$ cat src/rtl/umi_port_arbiter_pkg.sv
// Shared encodings for the UMI per-output-port arbiter.
package umi_arb_pkg;

  localparam logic [1:0] ARB_PRIO = 2'b00;
  localparam logic [1:0] ARB_RR   = 2'b01;
  localparam logic [1:0] ARB_AGED = 2'b10;

  typedef enum logic {ARB_IDLE, ARB_LOCKED} arb_state_e;

  // Binary index of a one-hot vector; 0 for an all-zero vector.
  function automatic int unsigned oh2bin(input logic [31:0] oh);
    int unsigned b;
    b = 0;
    for (int unsigned i = 0; i < 32; i++)
      if (oh[i]) b = b | i;
    return b;
  endfunction

endpackage

$ cat src/rtl/umi_port_arbiter_if.sv
// Request/grant bundle between N requesters, one output sink and the arbiter.
interface umi_port_arbiter_if #(parameter int N = 4);
  localparam int SW = $clog2(N);

  logic [1:0]    mode;
  logic [N-1:0]  mask;
  logic [N-1:0]  umi_in_request;
  logic [N-1:0]  umi_in_eom;
  logic          umi_out_ready;
  logic [N-1:0]  umi_in_grant;
  logic          umi_out_valid;
  logic [SW-1:0] umi_out_sel;
  logic          locked;

  modport slave (
    input  mode, mask, umi_in_request, umi_in_eom, umi_out_ready,
    output umi_in_grant, umi_out_valid, umi_out_sel, locked
  );

  modport master (
    output mode, mask, umi_in_request, umi_in_eom, umi_out_ready,
    input  umi_in_grant, umi_out_valid, umi_out_sel, locked
  );
endinterface

$ cat src/rtl/umi_port_arbiter_rr_pick.sv
// Find-first-set over vec_i starting at start_i, wrapping modulo N; one-hot out.
module umi_arb_rr_pick #(
  parameter int N  = 4,
  parameter int SW = $clog2(N)
) (
  input  logic [N-1:0]  vec_i,
  input  logic [SW-1:0] start_i,
  output logic [N-1:0]  oh_o
);

  // Walk from the farthest candidate back to start so the nearest one wins.
  always_comb begin
    oh_o = '0;
    for (int k = N - 1; k >= 0; k--) begin
      int            idx;
      logic [SW-1:0] pos;
      idx = int'(start_i) + k;
      if (idx >= N) idx = idx - N;
      pos = SW'(idx);
      if (vec_i[pos]) begin
        oh_o      = '0;
        oh_o[pos] = 1'b1;
      end
    end
  end

endmodule

$ cat src/rtl/umi_port_arbiter.sv
// Per-output-port UMI arbiter: fixed / round-robin / aged policy, grant held to EOM.
module umi_port_arbiter
  import umi_arb_pkg::*;
#(
  parameter int N       = 4,
  parameter int AGE_MAX = 15,
  parameter int SW      = $clog2(N)
) (
  input  logic            clk,
  input  logic            nreset,
  umi_port_arbiter_if.slave bus
);

  localparam int AW = $clog2(AGE_MAX + 1);

  arb_state_e             state_q, state_d;
  logic [N-1:0]           lock_q, lock_d;
  logic [SW-1:0]          rr_q, rr_d;
  logic [N-1:0][AW-1:0]   age_q;

  logic [N-1:0]  eligible, aged, pick_vec, pick_oh, grant;
  logic [SW-1:0] start, sel;
  logic          valid, fire, eom_fire;

  assign eligible = bus.umi_in_request & ~bus.mask;

  always_comb begin
    for (int i = 0; i < N; i++)
      aged[i] = eligible[i] && (age_q[i] == AW'(AGE_MAX));
  end

  // Aged mode narrows the candidate set to starving requesters when any exist.
  always_comb begin
    pick_vec = eligible;
    start    = '0;
    case (bus.mode)
      ARB_PRIO: ;
      ARB_AGED: if (|aged) pick_vec = aged;
      default:  start = rr_q;
    endcase
  end

  umi_arb_rr_pick #(.N(N), .SW(SW)) u_pick (
    .vec_i   (pick_vec),
    .start_i (start),
    .oh_o    (pick_oh)
  );

  always_comb begin
    state_d = state_q;
    lock_d  = lock_q;
    grant   = '0;
    if (nreset) grant = (state_q == ARB_LOCKED) ? lock_q : pick_oh;
    valid    = |(grant & bus.umi_in_request);
    fire     = valid & bus.umi_out_ready;
    eom_fire = fire & (|(grant & bus.umi_in_eom));
    case (state_q)
      ARB_IDLE: if (fire && !eom_fire) begin
        state_d = ARB_LOCKED;
        lock_d  = grant;
      end
      ARB_LOCKED: if (eom_fire) begin
        state_d = ARB_IDLE;
        lock_d  = '0;
      end
      default: state_d = ARB_IDLE;
    endcase
  end

  assign sel = SW'(oh2bin(32'(grant)));

  always_comb begin
    rr_d = rr_q;
    if (eom_fire && (bus.mode == ARB_RR || bus.mode == 2'b11))
      rr_d = (sel == SW'(N - 1)) ? '0 : sel + 1'b1;
  end

  always_ff @(posedge clk or negedge nreset) begin
    if (!nreset) begin
      state_q <= ARB_IDLE;
      lock_q  <= '0;
      rr_q    <= '0;
    end else begin
      state_q <= state_d;
      lock_q  <= lock_d;
      rr_q    <= rr_d;
    end
  end

  // Ages track waiting in every mode so a switch to aged mode sees real history.
  always_ff @(posedge clk or negedge nreset) begin
    if (!nreset) begin
      age_q <= '0;
    end else begin
      for (int i = 0; i < N; i++) begin
        if (!bus.umi_in_request[i] || (fire && grant[i]))
          age_q[i] <= '0;
        else if (!grant[i] && age_q[i] != AW'(AGE_MAX))
          age_q[i] <= age_q[i] + 1'b1;
      end
    end
  end

  assign bus.umi_in_grant  = grant;
  assign bus.umi_out_valid = valid;
  assign bus.umi_out_sel   = sel;
  assign bus.locked        = (state_q == ARB_LOCKED);

endmodule

$ cat src/flat_wrapper.sv
// flat-port wrapper written by rule: the top's interface ports become plain ports
module umi_port_arbiter_flat import umi_arb_pkg::*;
#(
  parameter int N       = 4,
  parameter int AGE_MAX = 15,
  parameter int SW      = $clog2(N)
)
  (clk, nreset, bus_mode, bus_mask, bus_umi_in_request, bus_umi_in_eom, bus_umi_out_ready, bus_umi_in_grant, bus_umi_out_valid, bus_umi_out_sel, bus_locked);
  umi_port_arbiter_if #(.N(N)) bus_i ();
  input  logic clk;
  input  logic nreset;
  input wire logic [$bits(bus_i.mode)-1:0] bus_mode;
  input wire logic [$bits(bus_i.mask)-1:0] bus_mask;
  input wire logic [$bits(bus_i.umi_in_request)-1:0] bus_umi_in_request;
  input wire logic [$bits(bus_i.umi_in_eom)-1:0] bus_umi_in_eom;
  input wire logic [$bits(bus_i.umi_out_ready)-1:0] bus_umi_out_ready;
  output wire logic [$bits(bus_i.umi_in_grant)-1:0] bus_umi_in_grant;
  output wire logic [$bits(bus_i.umi_out_valid)-1:0] bus_umi_out_valid;
  output wire logic [$bits(bus_i.umi_out_sel)-1:0] bus_umi_out_sel;
  output wire logic [$bits(bus_i.locked)-1:0] bus_locked;
  assign bus_i.mode = bus_mode;
  assign bus_i.mask = bus_mask;
  assign bus_i.umi_in_request = bus_umi_in_request;
  assign bus_i.umi_in_eom = bus_umi_in_eom;
  assign bus_i.umi_out_ready = bus_umi_out_ready;
  assign bus_umi_in_grant = bus_i.umi_in_grant;
  assign bus_umi_out_valid = bus_i.umi_out_valid;
  assign bus_umi_out_sel = bus_i.umi_out_sel;
  assign bus_locked = bus_i.locked;
  umi_port_arbiter #(.N(N), .AGE_MAX(AGE_MAX), .SW(SW)) u_core (.clk(clk), .nreset(nreset), .bus(bus_i));
endmodule
$ cat config.mk
export PLATFORM = ihp-sg13g2
export DESIGN_NAME = umi_port_arbiter_flat
export DESIGN_NICKNAME = d
export VERILOG_FILES = /design/src/rtl/umi_port_arbiter_pkg.sv /design/src/rtl/umi_port_arbiter_if.sv /design/src/rtl/umi_port_arbiter_rr_pick.sv /design/src/rtl/umi_port_arbiter.sv /design/src/flat_wrapper.sv
export SDC_FILE = /design/constraint.sdc
export NUM_CORES = 1
export LEC_CHECK = 0
export BUFFER_PORTS_ARGS = -buffer_cell sg13g2_buf_2
export CAP_MARGIN = 10
export CORE_MARGIN = 17
export CORE_UTILIZATION = 60
export CTS_CLUSTER_DIAMETER = 60
export DETAILED_ROUTE_END_ITERATION = 7
export HOLD_SLACK_MARGIN = 0.03
export MAX_ROUTING_LAYER = Metal4
export PLACE_DENSITY_LB_ADDON = 0.3
export SYNTH_ARGS = -nofsm -noshare
export SYNTH_HDL_FRONTEND = slang
export SYNTH_SLANG_ARGS = --single-unit
$ cat constraint.sdc
create_clock -name clk -period 3.25 [get_ports clk]
set_input_delay 0.65 -clock clk [delete_from_list [all_inputs] [get_ports clk]]
set_output_delay 0.65 -clock clk [all_outputs]
set_load 0.02 [all_outputs]
Yosys cells after proc, flatten, opt, wreduce, memory -nomap -nowiden
Cells that the tools add are included.
{"block": "totals", "register_bits": 23, "input_bits": 17, "out_inout_bits": 8, "elab_cells": 141}
{"block": "classes", "n_addsub": 12, "order_cmp": 12, "n_eq_ne": 14, "n_mux": 47, "bitwise": 7, "n_reduce_logical": 42}
{"cell": "$mux 4", "n": 18}
{"cell": "$logic_and 1x1->1", "n": 18}
{"cell": "$add 4x1->4 const B", "n": 4}
{"cell": "$eq 4x4->1 const B", "n": 4}
{"cell": "$mux 2", "n": 8}
{"cell": "$ne 4x4->1 const B", "n": 4}
{"cell": "$and 4x4->4", "n": 3}
{"cell": "$lt 2x3->1 const B", "n": 4}
{"cell": "$reduce_or 4->1", "n": 3}
{"cell": "$mux 1", "n": 11}
{"cell": "$ge 3x3->1 const B", "n": 3}
{"cell": "$logic_not 1->1", "n": 9}
{"cell": "$bmux 1 s2", "n": 4}
{"cell": "$demux 1 s2", "n": 4}
{"cell": "$ge 2x1->1 const B", "n": 4}
{"cell": "$pmux 4 s2", "n": 1}
{"cell": "$reduce_bool 2->1", "n": 4}
{"cell": "$sub 2x1->2 const B", "n": 4}
{"cell": "$add 2x2->3 const B", "n": 2}
{"cell": "$eq 2x2->1 const B", "n": 3}
{"cell": "$logic_or 1x1->1", "n": 5}
{"cell": "$not 4->4", "n": 1}
{"cell": "$add 2x1->3 const B", "n": 1}
{"cell": "$ge 2x3->1 const B", "n": 1}
{"cell": "other kinds (10)", "n": 11}

Longest topological paths before layout
Gate-level depths: netlist of the first run.
{"block": "depth", "ltp_word": 24, "ltp_mapped": 11, "depth_no_buf": 10}

Hierarchy
A second synthesis of the first run with hierarchy kept.
{"block": "hier_totals", "cells_unflattened": 195, "hier_area_um2": 2788.4}
{"mod": "umi_port_arbiter", "instances": 1, "cells_each": 174, "area_per_inst_um2": 2597.9, "seq_area_each_um2": 1126.7}
{"mod": "umi_arb_rr_pick", "instances": 1, "cells_each": 21, "area_per_inst_um2": 190.5, "seq_area_each_um2": 0.0}

Least setup slack after synthesis of the first run
No wires, ideal clock.
{"block": "synth_timing", "path_kind": "input to output", "startpoint": "input port bus_mask[3]", "endpoint": "output port bus_umi_out_valid", "arrival_ns": 1.876, "required_ns": 2.600, "setup_slack_ns": 0.724, "cell_stages": 7, "n_path_buf": 0, "path_cell_list": "nand2b_2 nor3_2 or4_2 a221oi_1 nor4_2 a22oi_1 nand2_1"}
{"block": "synth_via", "elab_chain_len": 16, "elab_cells_between_ends": 22, "cone_classes": "16 x mux; 3 x bitwise; 3 x reduce/logical"}
{"item": "from (decl)", "line": "flat_wrapper.sv:13", "rtl": "input wire logic [$bits(bus_i.mask)-1:0] bus_mask;"}
{"item": "$not 4->4 *", "line": "umi_port_arbiter.sv:25", "rtl": "assign eligible = bus.umi_in_request & ~bus.mask;"}
{"item": "$and 4x4->4 *", "line": "umi_port_arbiter.sv:25"}
{"item": "$logic_and 1x1->1", "line": "umi_port_arbiter.sv:29", "rtl": "aged[i] = eligible[i] && (age_q[i] == AW'(AGE_MAX));"}
{"item": "$reduce_or 4->1", "line": "umi_port_arbiter.sv:38", "rtl": "ARB_AGED: if (|aged) pick_vec = aged;"}
{"item": "$mux 4", "line": "umi_port_arbiter.sv:38"}
{"item": "$mux 4 *", "line": "umi_port_arbiter.sv:36", "rtl": "case (bus.mode)"}
{"item": "$bmux 1 s2", "line": "umi_port_arbiter_rr_pick.sv:20", "rtl": "if (vec_i[pos]) begin"}
{"item": "$mux 1 (implied by the code)", "line": "umi_port_arbiter_rr_pick.sv:20"}
{"item": "$mux 4 (3 in series)", "line": "umi_port_arbiter_rr_pick.sv:20"}
{"item": "$mux 4 *", "line": "umi_port_arbiter_rr_pick.sv:20"}
{"item": "$mux 4 * (2 in series)", "line": "umi_port_arbiter.sv:53", "rtl": "if (nreset) grant = (state_q == ARB_LOCKED) ? lock_q : pick_oh;"}
{"item": "named net bus_umi_in_grant[0]", "line": "flat_wrapper.sv:17", "rtl": "output wire logic [$bits(bus_i.umi_in_grant)-1:0] bus_umi_in_grant;"}
{"item": "$and 4x4->4 *", "line": "umi_port_arbiter.sv:54", "rtl": "valid = |(grant & bus.umi_in_request);"}
{"item": "$reduce_or 4->1 *", "line": "umi_port_arbiter.sv:54"}
{"item": "to (decl)", "line": "flat_wrapper.sv:18", "rtl": "output wire logic [$bits(bus_i.umi_out_valid)-1:0] bus_umi_out_valid;"}
Mark *: on every way through the listed nets, which the timed path passes. The rest lies on a longest branch. The select of a mux whose other input is x is not followed.

Final worst setup path of the first run
{"block": "layout_timing", "startpoint": "input port bus_umi_in_request[1]", "endpoint": "output port bus_umi_out_sel[0]"}
{"block": "layout_via", "elab_chain_len": 16, "elab_cells_between_ends": 22, "cone_classes": "19 x mux; 1 x bitwise; 2 x reduce/logical"}
{"item": "from (decl)", "line": "flat_wrapper.sv:14", "rtl": "input wire logic [$bits(bus_i.umi_in_request)-1:0] bus_umi_in_request;"}
{"item": "$and 4x4->4 *", "line": "umi_port_arbiter.sv:25"}
{"item": "$logic_and 1x1->1", "line": "umi_port_arbiter.sv:29"}
{"item": "$reduce_or 4->1", "line": "umi_port_arbiter.sv:38"}
{"item": "$mux 4", "line": "umi_port_arbiter.sv:38"}
{"item": "$mux 4 *", "line": "umi_port_arbiter.sv:36"}
{"item": "$bmux 1 s2", "line": "umi_port_arbiter_rr_pick.sv:20"}
{"item": "$mux 1 (implied by the code)", "line": "umi_port_arbiter_rr_pick.sv:20"}
{"item": "$mux 4 (3 in series)", "line": "umi_port_arbiter_rr_pick.sv:20"}
{"item": "$mux 4 *", "line": "umi_port_arbiter_rr_pick.sv:20"}
{"item": "$mux 4 * (2 in series)", "line": "umi_port_arbiter.sv:53"}
{"item": "$mux 1", "line": "umi_port_arbiter_pkg.sv:15", "rtl": "if (oh[i]) b = b | i;"}
{"item": "$mux 2", "line": "umi_port_arbiter_pkg.sv:15"}
{"item": "$mux 2 *", "line": "umi_port_arbiter_pkg.sv:15"}
{"item": "to (decl)", "line": "flat_wrapper.sv:19", "rtl": "output wire logic [$bits(bus_i.umi_out_sel)-1:0] bus_umi_out_sel;"}
Every way passes the cells marked *; elsewhere a longest branch is shown, timed or not. The select of a mux whose other input is x is not followed.

==> metrics, run 1 <==
Core ar. 0.005412 mm²; Crit. Startpoint bus_umi_in_request[1]; io pins 25; Post-synth top flop dfrbpq_1; FF-to-FF path depth 12; row cnt 19; Vias/cell 6.797; maximum root-to-sink buffer count 2; mux contribution to synthesized area 0.04263; P per Cell Area 307.3 mW/mm²; Clk pin slew, worst setup/hold paths 0.04 ns; highest cell delay on the worst timing path 0.23 ns; nets 308; DRT antenna net count 0; Netlist Area Pre-Place 0.003447 mm²; die area 0.01206 mm²; critical path class input pin to primary output; Synth cell types 39; Worst Path Arrival 2.11 ns; most common cell in the netlist nand2_1; residual DRC count 0; Leakage Power 114.3 nW; Metal3 wire len 3211 µm; non-filler cells, final 290; crit path launch type input pin; WP data required 2.60 ns; Slowest cell on crit path a221oi_1; crit path max fanout 7; HPWL after DPL 5821 µm; Die W 109.8 µm; Synth warnings 1; maximum vdd drop 0.003551 V; GRT overflow 0; Metal2 WL 3675 µm; FF-to-FF setup slack 0.84 ns; antenna violations before repair 0; Post-Route Setup TNS 0 ns; cts-stage hold buffer count 0; CTS root buf buf_4; syn_nets 270; Reg2Reg Launch Point u_core.rr_q[1]; Post-CTS Setup Bufs 0; Final min period 2.761 ns; Crit. End Element primary output; GRT Total Usage 0.1227; DR vias 1971; WL per Instance 25.19 µm; CTS tree built; clock sink count 23; post-synthesis register bit count 23; Layout area overhead 9.105%; critical-path cell list buf_2 > nor2b_2 > a22oi_1 > a21oi_2 > nor2_1 > a221oi_1 > nand2_2 > buf_1 > inv_2 > nor2_1 > inv_1 > buf_2; hold depth 1; hold_ws 0.3335 ns; cells after synthesis 253; r2r endpoint u_core.rr_q[1]; post-synthesis simple-gate area fraction 0.3763; Synth top area share 0.3269; drt first pass iters 4; ANT cells 0; Max-slew headroom 0.8686; area post-placement 0.003683 mm²; Die Span Y 109.8 µm; hold path startpoint u_core.lock_q[3]; area share of xor/xnor cells in the synthesized design 0.01684; proportion of layout cells with a drive suffix above 1 0.1655; maxcap violations 0; Fin. Hold Viols 0; final non-filler cell area 0.003761 mm²; worst skew pair latency 0.19 ns; H-tree depth 2; main combinational cell family by area after synthesis simple AND/OR/NAND/NOR gates; f_max 0.3622 GHz; n_taps 0; Final Cycle Share 0.8496; Metal4 routed WL 417 µm; max-fanout violation count 0; Post-CTS Resized 0; Final Power 1.156 mW; max-slew violations 0; initial core utilization 0.6369; setup slack at placement 0.5263 ns; final wirelength 7304 µm; I/O Buffers 24; Slew @ Worst Pin 0.3294 ns; first-pass GRT wire length 12070 µm; Syn Area/Cell 13.63 µm²; worst min-delay path class register to register; largest net degree at the start of global routing 9; status finished, final reports clean; Endpoint, Worst Hold u_core.lock_q[3]; setup repair after global routing missed its margin false; Placer Congestion 0.6942; clk_skew 0.003865 ns; leading area contributor after synthesis dfrbpq_1; Final Setup Violations 0; dpl cells 284; Final Util 0.6949; drt initial violations 263; sequential-to-total area share from yosys stat 0.3269; post-synthesis compound-gate area fraction 0.1868; top cells by area, synth dfrbpq_1 (33%), nand2_1 (5.9%), a21oi_1 (5.0%); final worst setup slack 0.4889 ns; vias in the first global route 1928; most frequent cells after synthesis nand2_1 (28), dfrbpq_1 (23), a21oi_1 (19); total CTS buffers 5
layer usage:
layer	GRT usage	up-vias	share of wire
Metal5	-	-	0
Metal4	0.003185	0	0.057
Metal3	0.1257	77	0.44
Metal2	0.2381	881	0.50
Metal1	-	1013	-
worst max path at each step:
stage / end / slack (ns) / cells after the start
global placement: u_core.rr_q[1] / 0.52 / 12
global route: bus_umi_out_sel[0] / 0.36 / 12
finish: bus_umi_out_sel[0] / 0.49 / 12
detailed placement: bus_umi_out_sel[0] / 0.53 / 12
floorplan: bus_umi_out_valid / 0.72 / 7
CTS: bus_umi_out_sel[0] / 0.53 / 12
power breakdown:
group,internal (mW),switching [mW]
combinational,0.205,0.290
sequential,0.481,0.0592
clock,0.0577,0.0624
total,0.744,0.411
critical path: cells and delay by family:
kind	cells	cell delay, ns
and+or+nand+nor	4	0.47
buffers and inverters	5	0.44
AOI/OAI and AO/OA	3	0.57
sequential cells by signal (all words and copies together) (netlist names):
signal	flops
u_core.lock_q	4
u_core.rr_q	2
u_core.bus.locked	1
u_core.age_q	16
logic make-up (layout without fill, tap and decap cells):
group,count (synthesis),in the layout
and+or+nand+nor,135,135
AOI/OAI and AO/OA,61,61
DFF,23,23
buffers and inverters,22,59
muxes,8,8
xor gates and xnor gates,4,4
layout make-up:
cell class,count,area (µm²)
repair buffers,39,326.6
multi-input cells,208,2146
fillers,304,1651
clock inverters,1,5.443
flip-flops and latches,23,1127
clock buffers,5,72.58
inverters,14,83.46
cells in the final DEF, fill, tap and decap left out, types with 3 or more instances in the layout:
cell type,count
nand2_1,28
buf_2,24
dfrbpq_1,23
a21oi_1,19
o21ai_1,18
nor3_1,16
buf_1,15
inv_1,13
and2_1,12
nor2_1,12
nand4_1,10
nand3_1,10
nand2b_1,8
a21o_1,8
nor4_1,8
a22oi_1,7
mux2_1,7
a221oi_1,6
nor2b_1,5
and4_1,5
or2_1,5
buf_4,5
nand2_2,3
nor3_2,3
xnor2_1,3
(Power assumes the default switching activity.)
==> inputs of run 2 (changes only) <==
Settings changed: CORE_UTILIZATION 60 to 59.
Clock period 3.25 ns to 2.85 ns, I/O delays scaled along.
==> run 2 against run 1 <==
  * Sequential share of layout area about the same
  * Combinational power rose by 12%
  * Critical path type unchanged
  * Die area grew 1.2%
  * Setup slack lost 0.30 ns
  * Largest power group unchanged
  * Clock skew is essentially flat
  * Via count is 0.56% higher
  * Highest routed layer unchanged
  * Hold slack better by 0.0011 ns
  * Critical path depth decreased by 2
  * Wire length down 3.3%
  * Sequential power increased by 15%
  * Flip-flop and latch count unchanged
==> metrics, run 2 (synthesized netlist as in run 1, its figures left out) <==
Slowest cell on crit path or4_1; GRT Total Usage 0.1179 (-0.004796); initial core utilization 0.6329 (-0.004031); largest register by flop count u_core.age_q; crit path max fanout 8 (+1); n_taps 0 (unchanged); I/O Buffers 24 (unchanged); clk_skew 0.004163 ns (+0.0002979 ns); highest cell delay on the worst timing path 0.25 ns (+0.02 ns); Post-Route Setup TNS 0 ns (unchanged); Placer Congestion 0.6457 (-7.0%); CTS root buf buf_4; Post-CTS Setup Bufs 0 (unchanged); Die Span Y 110.4 µm (+0.58%); final wirelength 7064 µm (-3.3%); GRT overflow 0 (unchanged); Final Setup Violations 0 (unchanged); die area 0.01220 mm² (+1.2%); clock sink count 23 (unchanged); Leakage Power 115.9 nW (+1.4%); HPWL after DPL 5552 µm (-4.6%); maxcap violations 0 (unchanged); max-slew violations 0 (unchanged); Die W 110.4 µm (+0.58%); worst skew pair latency 0.19 ns (about the same); crit path launch type input pin; drt initial violations 237 (-9.9%); largest net degree at the start of global routing 9 (unchanged); Crit. End Element primary output; Worst Path Arrival 2.09 ns (-0.02 ns); maximum root-to-sink buffer count 2 (unchanged); setup slack at placement 0.2109 ns (-0.3154 ns); CTS tree built; worst min-delay path class register to register; Metal3 wire len 3225 µm (+0.44%); drt first pass iters 4 (unchanged); io pins 25 (unchanged); Max-slew headroom 0.9064 (+0.03779); cts-stage hold buffer count 0 (unchanged); maximum vdd drop 0.004025 V (+13%); critical path class input pin to primary output; P per Cell Area 348.9 mW/mm² (+14%); Endpoint, Worst Hold u_core.lock_q[3]; residual DRC count 0 (unchanged); Slew @ Worst Pin 0.2347 ns (-0.09474 ns); filler cell count 307 (+0.99%); FF-to-FF setup slack 0.63 ns (-0.21 ns); most frequent cells in the layout nand2_1 (28), buf_2 (25), dfrbpq_1 (23), a21oi_1 (19), o21ai_1 (18); Layout area overhead 9.158% (about the same); max reg flops 16 (unchanged); Metal2 WL 3612 µm (-1.7%); critical-path cell list buf_2 > nor2b_1 > a22oi_1 > a21o_2 > a221oi_1 > or4_1 > inv_4 > a22oi_1 > nand2_1 > buf_2; WL per Instance 24.36 µm (-3.3%); final worst setup slack 0.1852 ns (-0.3037 ns); nets 308 (unchanged); most common cell after layout, fill and taps aside nand2_1; status finished, final reports clean; first-pass GRT wire length 11690 µm (-3.2%); Fin. Hold Viols 0 (unchanged); Core ar. 0.005447 mm² (+0.64%); DRT antenna net count 0 (unchanged); row cnt 19 (unchanged); FF-to-FF path depth 12 (unchanged); proportion of layout cells with a drive suffix above 1 0.1690 (+0.003448); vias in the first global route 2005 (+4.0%); Final Power 1.313 mW (+14%); Final Cycle Share 0.9350; WP data required 2.28 ns (-0.32 ns); f_max 0.3753 GHz; Post-CTS Resized 0 (unchanged); Final min period 2.665 ns; Vias/cell 6.834 (+0.56%); antenna violations before repair 0 (unchanged); ANT cells 0 (unchanged); DR vias 1982 (+0.56%); hold depth 1 (unchanged); hold path startpoint u_core.lock_q[3]; r2r endpoint u_core.lock_q[3]; H-tree depth 2 (unchanged); biggest regs u_core.age_q: 16 flops, u_core.lock_q: 4 flops, u_core.rr_q: 2 flops; total CTS buffers 5 (unchanged); Clk pin slew, worst setup/hold paths 0.04 ns (about the same); max-fanout violation count 0 (unchanged); setup repair after global routing missed its margin false; Reg2Reg Launch Point u_core.rr_q[1]; Metal4 routed WL 225 µm (-46%)
-- run 2: cell count changes in the layout (fill, tap and decap cells not counted) --
cell	before	now
buf_1	15	14
buf_2	24	25
-- run 2: cell type report --
type / instances / area [µm²] / share of cell area
sequential: 23 / 1127 / 0.2994
clock buffer: 5 / 72.58 / 0.01929
multi-input combinational: 208 / 2146 / 0.5704
inverter: 14 / 83.46 / 0.02218
clock inverter: 1 / 5.443 / 0.001446
timing repair buffer: 39 / 328.4 / 0.08727
-- run 2: per-stage QoR --
stage	hold WS, ns	cell area, µm²	std cells	util
2_1_floorplan	0.3025	3447	253	-
3_3_place_gp	0.3174	3685	284	0.6765
3_5_place_dp	0.3242	3685	284	0.6765
4_1_cts	0.3364	3763	290	0.6909
5_1_grt	0.3469	3763	290	0.6909
6_report	0.3345	3763	290	0.6909
-- run 2: power breakdown --
group	switching (mW)	internal, mW	total (mW)
sequential	0.0741	0.549	0.623
clock	0.0688	0.0657	0.135
combinational	0.321	0.234	0.555
total	0.464	0.849	1.31
-- run 2: worst max-delay path by stage --
stage | from | to | slack, ns | cells after the start
after global routing | bus_umi_in_request[2] | bus_umi_out_valid | 0.08 | 10
after global placement | bus_umi_in_request[2] | bus_umi_out_valid | 0.23 | 10
after floorplan | bus_mask[3] | bus_umi_out_valid | 0.48 | 7
after detailed placement | bus_umi_in_request[2] | bus_umi_out_valid | 0.21 | 10
after CTS | bus_umi_in_request[2] | bus_umi_out_valid | 0.21 | 10
final | bus_umi_in_request[2] | bus_umi_out_valid | 0.19 | 10
-- run 2: worst max-delay path: cells and delay by family --
family | cells | cell delay, ns
AOI/OAI and AO/OA | 4 | 0.73
and+or+nand+nor | 3 | 0.50
buffers and inverters | 3 | 0.29
-- run 2: per-layer routing --
metal   part of all wire  vias up  GRT usage
Metal1                 -     1009          -
Metal4             0.032        0   0.002366
Metal2              0.51      925     0.2165
Metal3              0.46       48     0.1305
Metal5                 0        -          -
